===== src/rtl/ram_dma_pkg.sv =====
// Shared types and sizes for the RAM block-copy engine.
// Holds the FSM state enum and the default RAM geometry.
package ram_dma_pkg;

    localparam int ADDR_W  = 8;
    localparam int DATA_W  = 64;
    localparam int MAX_LEN = 256;

    typedef enum logic [2:0] {
        IDLE,
        READ,
        CAPT,
        WRITE,
        DONE
    } state_t;

endpackage


===== src/rtl/ram_dma_copier.sv =====
// Block copy engine driving a single-port RAM (read, capture, write per word).
// Ports: clk, rst (async, high), start/src_addr/dst_addr/len request,
//   busy/done/checksum status, cen/wen/s_addr/s_din/s_dout RAM port.
// Optional: define RAM_DMA_CHECKSUM_EN to build the XOR checksum accumulator.
module ram_dma_copier #(
    parameter int ADDR_W = ram_dma_pkg::ADDR_W,
    parameter int DATA_W = ram_dma_pkg::DATA_W
) (
    input  logic              clk,
    input  logic              rst,
    input  logic              start,
    input  logic [ADDR_W-1:0] src_addr,
    input  logic [ADDR_W-1:0] dst_addr,
    input  logic [ADDR_W:0]   len,
    output logic              busy,
    output logic              done,
    output logic [DATA_W-1:0] checksum,
    output logic              cen,
    output logic              wen,
    output logic [ADDR_W-1:0] s_addr,
    output logic [DATA_W-1:0] s_din,
    input  logic [DATA_W-1:0] s_dout
);
    import ram_dma_pkg::*;

    localparam logic [ADDR_W:0] MAX_CNT = (ADDR_W+1)'(MAX_LEN);

    state_t            state;
    logic [ADDR_W-1:0] src;
    logic [ADDR_W-1:0] dst;
    logic [ADDR_W:0]   cnt;
    logic [ADDR_W:0]   idx;
    logic [ADDR_W:0]   idx_nxt;
    logic [ADDR_W:0]   len_c;

    assign len_c   = (len > MAX_CNT) ? MAX_CNT : len;
    assign idx_nxt = idx + 1'b1;

    // Outputs are registered for the state being entered, so every
    // RAM-port value comes straight from a flop.  s_din doubles as
    // the word buffer between CAPT and WRITE.
    always_ff @(posedge clk or posedge rst) begin
        if (rst) begin
            state  <= IDLE;
            src    <= '0;
            dst    <= '0;
            cnt    <= '0;
            idx    <= '0;
            busy   <= 1'b0;
            done   <= 1'b0;
            cen    <= 1'b0;
            wen    <= 1'b0;
            s_addr <= '0;
            s_din  <= '0;
        end else begin
            unique case (state)
                IDLE: begin
                    if (start) begin
                        src  <= src_addr;
                        dst  <= dst_addr;
                        cnt  <= len_c;
                        idx  <= '0;
                        busy <= 1'b1;
                        if (len_c == '0) begin
                            state <= DONE;
                            done  <= 1'b1;
                        end else begin
                            state  <= READ;
                            cen    <= 1'b1;
                            wen    <= 1'b0;
                            s_addr <= src_addr;
                        end
                    end
                end
                READ: begin
                    state  <= CAPT;
                    cen    <= 1'b0;
                    s_addr <= '0;
                end
                CAPT: begin
                    state  <= WRITE;
                    cen    <= 1'b1;
                    wen    <= 1'b1;
                    s_addr <= dst + idx[ADDR_W-1:0];
                    s_din  <= s_dout;
                end
                WRITE: begin
                    idx   <= idx_nxt;
                    wen   <= 1'b0;
                    s_din <= '0;
                    if (idx_nxt == cnt) begin
                        state  <= DONE;
                        cen    <= 1'b0;
                        s_addr <= '0;
                        done   <= 1'b1;
                    end else begin
                        state  <= READ;
                        cen    <= 1'b1;
                        s_addr <= src + idx_nxt[ADDR_W-1:0];
                    end
                end
                DONE: begin
                    state <= IDLE;
                    busy  <= 1'b0;
                    done  <= 1'b0;
                end
                default: state <= IDLE;
            endcase
        end
    end

`ifdef RAM_DMA_CHECKSUM_EN
    logic [DATA_W-1:0] csum;

    always_ff @(posedge clk or posedge rst) begin
        if (rst)
            csum <= '0;
        else if (state == IDLE && start)
            csum <= '0;
        else if (state == CAPT)
            csum <= csum ^ s_dout;
    end

    assign checksum = csum;
`else
    assign checksum = '0;
`endif

endmodule


===== config.mk =====
export PLATFORM = asap7
export DESIGN_NAME = ram_dma_copier
export DESIGN_NICKNAME = d
export VERILOG_FILES = /design/src/rtl/ram_dma_pkg.sv /design/src/rtl/ram_dma_copier.sv
export SDC_FILE = /design/constraint.sdc
export NUM_CORES = 1
export LEC_CHECK = 0
export BUFFER_PORTS_ARGS = -buffer_cell BUFx2_ASAP7_75t_R
export CAP_MARGIN = 30
export CORE_ASPECT_RATIO = 0.7
export CORE_MARGIN = 2.5
export CORE_UTILIZATION = 45
export CORNER = BC
export DETAILED_ROUTE_END_ITERATION = 8
export GPL_TIMING_DRIVEN = 0
export MAX_ROUTING_LAYER = M5
export PLACE_DENSITY = 0.82
export SLEW_MARGIN = 20
export SYNTH_ARGS = -nofsm -noshare
export SYNTH_HDL_FRONTEND = slang
export SYNTH_SLANG_ARGS = --single-unit

===== constraint.sdc =====
# times in ps, capacitances in fF
create_clock -name clk -period 400 [get_ports clk]
set_clock_uncertainty 10 [all_clocks]
set_input_delay 40 -clock clk [delete_from_list [all_inputs] [get_ports clk]]
set_output_delay 40 -clock clk [all_outputs]
set_load 0.5 [all_outputs]

== After elaboration in Yosys (flattened, before gate mapping) ==
Index checks and enable logic that the tools add are counted.
Cells by class
  $add $sub $neg: 3
  order comparisons: 1
  equality and inequality tests: 9
  muxes and demuxes: 25
  reduce and logical (&&, ||, !) cells: 14
Operators by type and width (count)
  $pmux W64 S2: 1
  $pmux W8 S4: 1
  $mux W8: 3
  $mux W9: 2
  $pmux W9 S2: 1
  $add A8 B8 Y8: 2
  $pmux W3 S4: 1
  $add A9 B1 Y9 const B: 1
  $eq A9 B9 Y1: 1
  $gt A9 B9 Y1 const B: 1
  $logic_not A9 Y1: 1
  $mux W1: 9
  $mux W3: 3
  $ne A2 B2 Y1 const B: 4
  $eq A3 B2 Y1 const B: 2
  $pmux W1 S3: 2
  $reduce_and A2 Y1: 3
  $reduce_and A3 Y1: 2
  $reduce_bool A2 Y1: 3
  $reduce_bool A3 Y1: 2
  $pmux W1 S4: 1
  $reduce_and A4 Y1: 1
  $reduce_bool A4 Y1: 1
  $eq A3 B1 Y1 const B: 1
  3 further kinds: 3
Word-level totals
  register bits: 113
  bits of input ports: 92
  output and inout port bits: 140

== Logic depth before layout (Yosys ltp) ==
Gate-level depths: netlist of the first run.
  depth in word-level cells: 6
  mapped depth: 12
  gate-level depth less buffers: 12

== Worst setup path before layout of the first run ==
Ideal clock, no wire load.
  path kind: flip-flop to flip-flop
  from: reg idx[0]
  to: reg s_addr[5]
  library setup time: 15.5 ps
  arrival time: 311.7 ps
  slack: 62.9 ps
  cell stages (with the launch flop): 13
  path buffers: 1
  clock period less this slack: 337.1 ps
  cells stage by stage: DFFASRHQNx1 BUFx2 XOR2x2 FAx1 INVx1 FAx1 AND2x2 AO221x1 OAI21x1 NAND3x1 XNOR2x2 OR3x1 AOI22x1
Between the ends
  word-level cells in the longest chain between the ends: 4
  elaborated cells on any way between the ends: 6
  those cells by class: 3 x add/sub; 1 x eq/ne; 2 x mux
RTL lines
  start: declaration: RTL line ram_dma_copier.sv:32  | logic [ADDR_W:0] idx;
  start signal: assignment: RTL line ram_dma_copier.sv:88  | idx <= idx_nxt;
  $add A9 B1 Y9: RTL line ram_dma_copier.sv:37  | assign idx_nxt = idx + 1'b1;
  $add A8 B8 Y8 / $eq A9 B9 Y1 (equally long branches): RTL line ram_dma_copier.sv:99, ram_dma_copier.sv:91
  $mux W8: RTL line ram_dma_copier.sv:91  | if (idx_nxt == cnt) begin
  $pmux W8 S4 *: RTL line ram_dma_copier.sv:56  | unique case (state)
  end signal: assignment: RTL line ram_dma_copier.sv:71  | s_addr <= src_addr;
  end signal: assignment: RTL line ram_dma_copier.sv:84  | s_addr <= dst + idx[ADDR_W-1:0];
  end signal: assignment: RTL line ram_dma_copier.sv:99  | s_addr <= src + idx_nxt[ADDR_W-1:0];
  end: declaration: RTL line ram_dma_copier.sv:20  | output logic [ADDR_W-1:0] s_addr,
Every way passes the cells marked *; elsewhere a longest branch is shown, timed or not.
A chain may end at the register's enable or synchronous reset.

== Final worst setup path of the first run ==
Same ends and word-level chain as after synthesis.

==> out/results.ini, run 1 <==
[floorplan]
num_rows=44
start_util_pct=46.4
fp.dieH_um=17.2
die_area_um2=385
fp.dieW_um=22.4
io_pins=232
fp.coreArea_um2=206

[min_path]
worstHoldPathType=in2reg
min_to=s_din[25]
holdCritStartpoint=s_dout[25]
hold_depth=4

[grt]
grt_overflow=0
grt_pass1_vias=7621
grt_pass1_wl_um=4210
globalRouteTotalUtil_pct=11.3
grt_max_degree=45

[sta]
worst_slew_pin_slew_ps=104
fin_tns_setup_ps=0
max_freq_mhz=2740
drv_slew=0
rsz0062_at_grt=no
hold_viol_final=0
timing.slew.headroom_pct=67.6
period_needed_ps=366
setup_slack_ps=34.4
fin_crit_sh_pct=91.4
setup_viol=0

[worst_setup_path]
cp_max_fo=10
critPathKind=reg2reg
end_kind=flip-flop
timing.rr.start=idx[0]
cpMostUsedCell=FAx1
r2r_end=s_addr[5]
r2r_cells=12
worst_ep_required_time_ps=435
r2r_slack_ps=34
critPathLaunchType=flip-flop
path_cells=BUFx2, XOR2x2, FAx1, INVx1, FAx1, AND2x2, AO221x1, OAI21x1, NAND3x1, XNOR2x2, OR3x1, AOI22x1
slowest_delay_ps=56
worstPathArrival_ps=401
crit_slowest_cell=DFFASRHQNx1
cp-startpoint=idx[0]

[logic_synthesis]
ys_types=40
synth_common_cells=113 x DFFASRHQNx1, 113 x INVx1, 104 x BUFx2
synth_seq_cells=113
ys.flop_type=DFFASRHQNx1
yosysTopAreaCellShare_pct=44.8
ys_seq_area_share_pct=44.8
ys_top_cells_by_area=DFFASRHQNx1 45%, AO21x1 8.1%, BUFx2 7.9%
syn_area_per_cell_um2=0.134
synth.largest_area_cell=DFFASRHQNx1
syn_inst=712
yosysWarningCount=1
netlist_area_um2=95.5
postSynth.asyncResetShare_pct=100

[routing]
totalWireLength_um=2860
wl_per_cell_um=2.22
via_per_inst=6.37
drc_errors=0
first_pass_iters=4
antenna_left=0
drtIter0Drc=300
vias=8221

[place]
dpl.hpwl_um=2170
finalWeightedCongestion=0.655
place_area_um2=119
dpl.cell_count=1143
pre_cts_slack_ps=44.4
io_buffers=166

[pwr]
internal_power_mw=1.69
p_per_area_mw_per_mm2=20300
p_leak_nw=70.5
power.switching_mw=0.998
seq_power_share_pct=25.2
irDropWorstVdd_uv=5360
switching_share_pct=37.1
p_clk_share_pct=20.3
combPwrFrac_pct=54.4

[cts]
cts_buffers=17
post-cts-setup-buffers=0
clock-sinks=113
cts_tree=built
clkTransAtPathRegs_ps=11
clock_latency_ps=61
cts_root_buf=BUFx4
htreeDepth=4
clockBufferDepth=2

[finish]
ff_latch_area_um2=42.8
num-fill-cells=1069
fin_cells=1290
drive_gt1_share_pct=43.8
area_growth_pct=38.7
antennaDiodeCount=0
final_util_pct=64.3
nNetsFinal=1286
fin_area_um2=132
multi_input_area_um2=39.6

[outcome]
outcome=finished clean

[run]
drv_cap=0

## layout by cell type (no fill, tap or decap), types with 6 or more instances in the layout
cell type,instances
BUFx2,385
DFFASRHQNx1,113
TIEHIx1,113
INVx1,112
AO21x1,88
AND3x1,82
TIELOx1,64
OA21x2,24
NAND2x1,21
OR3x1,18
XNOR2x2,18
BUFx10,16
OR2x2,15
AND2x2,13
XOR2x2,12
NOR2x1,10
OAI21x1,8
OR4x1,7
OA211x2,7
AOI22x1,6
MAJx2,6
BUFx12,6
## how the worst max path moves through the flow
stage | endpoint | slack (ps)
finish | s_addr[5] | 34
floorplan | s_addr[5] | 63
detailed placement | s_addr[5] | 44
global placement | s_addr[5] | 45
global route | s_addr[5] | 24
CTS | s_addr[5] | 38
## what timing repair did
item,CTS,global route
gates resized for setup,0,0
endpoints found under the hold margin,137,9
endpoints found under the setup margin,0,0
hold buffers,106,9
## through the flow
stage / hold WS [ps] / power (mW)
finish: 2.35 / 2.69
detailed placement: 28.8 / 2.11
global route: -0.362 / 2.78
CTS: 0.281 / 2.68
global placement: 28.5 / 2.10
floorplan: 27.2 / 1.85
## layer usage
metal  global-route usage [%]  vias up  wire [um]
M7                          -        -          0
M6                          -        0          0
M5                       3.45        0        188
M4                       4.30      184        405
M3                       17.3      712       1360
M2                       17.3     4298        910
M1                          -     3027          -
## cell families after synthesis
family,synth area share [%]
xor gates and xnor gates,5.77
other,0.0916
AOI/OAI and AO/OA,17.4
and+or+nand+nor,16.4
adders and majority gates,1.89
DFF,44.8
buffers and inverters,13.6
## worst max-delay path: cells and delay by family, from the launching register on
family / cells / cell delay (ps)
buffers and inverters: 2 / 49
DFF: 1 / 56
and+or+nand+nor: 3 / 61
xor gates and xnor gates: 2 / 55
AOI/OAI and AO/OA: 3 / 44
adders and majority gates: 2 / 72
## area by class of cell
| class | count | area share (%) |
|---|---|---|
| clock buffer | 23 | 3.60 |
| tie | 177 | 5.84 |
| inverter | 113 | 3.75 |
| clock inverter | 9 | 0.594 |
| tap | 88 | 1.94 |
| sequential | 113 | 32.3 |
| multi-input combinational | 376 | 29.9 |
| buffer | 108 | 6.08 |
| timing repair buffer | 283 | 15.9 |
## flip-flops by register name, indices dropped and copies added, names as in the netlist, 3 cells and up
register	flops
s_addr	8
idx	9
src	8
state	3
cnt	9
s_din	64
dst	8
## power by group through the flow
stage / Sequential (mW) / Combinational [mW] / Clock, mW
floorplan: 0.676 / 1.17 / 0
global placement: 0.687 / 1.41 / 0
detailed placement: 0.686 / 1.43 / 0
CTS: 0.679 / 1.45 / 0.550
global route: 0.687 / 1.53 / 0.567
finish: 0.679 / 1.46 / 0.547
Note: power is estimated with default switching activity, not from simulation.
==> run 2, diff against run 1 <==
ABC_CLOCK_PERIOD_IN_PS = 400   (was not set)
PLACE_DENSITY = 0.72   (was 0.82)
==> out/results.ini, run 2 (synthesized netlist as in run 1, its figures left out) <==
[outcome]
outcome=finished clean

[routing]
vias=8119
wl_m3_um=1220
via_per_inst=6.15
wl_m4_um=404
wl_per_cell_um=2.12
totalWireLength_um=2800
antenna_left=0
drtIter0Drc=160
wl_m2_um=1000
first_pass_iters=4
drc_errors=0

[grt]
globalRouteTotalUtil_pct=10.9
grt_pass1_wl_um=4050
grt_overflow=0
grt_pass1_vias=7139
grt_max_degree=51

[finish]
fin_area_um2=134
nNetsFinal=1317
top_register=s_din
area_growth_pct=40.3
num-fill-cells=1112
final_util_pct=65.1
antennaDiodeCount=0
top_regs=s_din: 64 flops, cnt: 9 flops, idx: 9 flops
final_common_cell=BUFx2
drive_gt1_share_pct=45.3
largest_register_ff_count=64
mostFrequentLayoutCells=418 x BUFx2, 113 x DFFASRHQNx1, 113 x TIEHIx1

[cts]
cts_resized=0
clock_latency_ps=62
htreeDepth=4
post-cts-setup-buffers=0
cts_tree=built
clockBufferDepth=2
clock-sinks=113
clkTransAtPathRegs_ps=11
cts_root_buf=BUFx4
cts_buffers=17

[worst_setup_path]
timing.rr.start=idx[0]
r2r_slack_ps=35
critPathLaunchType=flip-flop
cp_max_fo=10
critPathKind=reg2reg
cp-startpoint=idx[0]
worstPathArrival_ps=401
worst_ep_required_time_ps=436
end_kind=flip-flop
r2r_cells=12
r2r_end=s_addr[5]

[sta]
rsz0062_at_grt=no
max_freq_mhz=2740
timing.slew.headroom_pct=74.0
setup_viol=0
hold_viol_final=0
fin_crit_sh_pct=91.2
period_needed_ps=365
drv_slew=0
worst_slew_pin_slew_ps=83.1
setup_slack_ps=35.3
fin_tns_setup_ps=0

[pwr]
p_leak_nw=71.1
p_per_area_mw_per_mm2=19600
irDropWorstVdd_uv=5170
power_mw=2.63

[min_path]
worstHoldPathType=in2async

[place]
pre_cts_slack_ps=40.9
finalWeightedCongestion=0.644
io_buffers=166
place_area_um2=119
dpl.hpwl_um=2120

[floorplan]
fp.coreArea_um2=206
start_util_pct=46.4
fp.dieH_um=17.2
io_pins=232
fp.dieW_um=22.4
die_area_um2=385
num_rows=44

[run]
drv_cap=0

==> run 2: changes by cell type in the layout (fill, tap and decap cells not counted) <==
cell | previous run | this run
INVx3 | 4 | 6
INVx5 | 3 | 5
BUFx2 | 385 | 418
BUFx8 | 0 | 1
INVx4 | 3 | 1
BUFx12 | 6 | 1
==> run 2: layout make-up <==
cell class / count / area, um^2 / area share (%)
Inverter: 113 / 4.97 / 3.71
Multi-Input combinational cell: 376 / 39.6 / 29.6
Timing Repair Buffer: 314 / 23.4 / 17.4
Tap cell: 88 / 2.57 / 1.91
Clock inverter: 11 / 0.962 / 0.718
Buffer: 108 / 8.05 / 6.00
Tie cell: 177 / 7.74 / 5.78
Sequential cell: 113 / 42.8 / 32.0
Clock buffer: 21 / 3.92 / 2.93
==> run 2: timing repair <==
item	in CTS	in global routing
hold buffers	120	26
hold endpoints to repair	117	26
setup endpoints to repair	0	0
==> run 2: where the power goes <==
group | switching (mW) | internal, mW | leakage (nW)
clock network | 0.200 | 0.287 | 4.39
logic | 0.708 | 0.756 | 54.2
registers | 0.0860 | 0.592 | 12.5
total | 0.995 | 1.64 | 71.1
==> run 2: how the worst max path moves through the flow <==
stage	to	slack, ps	cells past startpoint
2_1_floorplan	s_addr[5]	63	12
3_3_place_gp	s_addr[5]	43	12
3_5_place_dp	s_addr[5]	41	12
4_1_cts	s_addr[5]	38	12
5_1_grt	s_addr[5]	25	12
6_report	s_addr[5]	35	12
==> run 2: stage by stage <==
| step | cells | hold slack [ps] |
|---|---|---|
| after floorplan | 887 | 27.2 |
| after global placement | 1141 | 28.5 |
| after detailed placement | 1143 | 28.8 |
| after CTS | 1295 | 0.0264 |
| after global routing | 1321 | 0.00538 |
| final | 1321 | 1.90 |
==> run 2: routing by layer <==
layer | part of all wire [%] | global-route usage (%) | up-vias
M1 | - | - | 3090
M2 | 36 | 17.9 | 4273
M3 | 44 | 15.1 | 594
M4 | 14 | 5.11 | 162
M5 | 5.9 | 3.09 | 0
M6 | 0 | - | 0
M7 | 0 | - | -
==> run 2: critical path, stage by stage (launching register included) <==
cell and delay (ps):
DFFASRHQNx1 56, BUFx2 34, XOR2x2 28, FAx1 28, INVx1 15, FAx1 45, AND2x2 25, AO221x1 22
OAI21x1 11, NAND3x1 13, XNOR2x2 27, OR3x1 22, AOI22x1 11
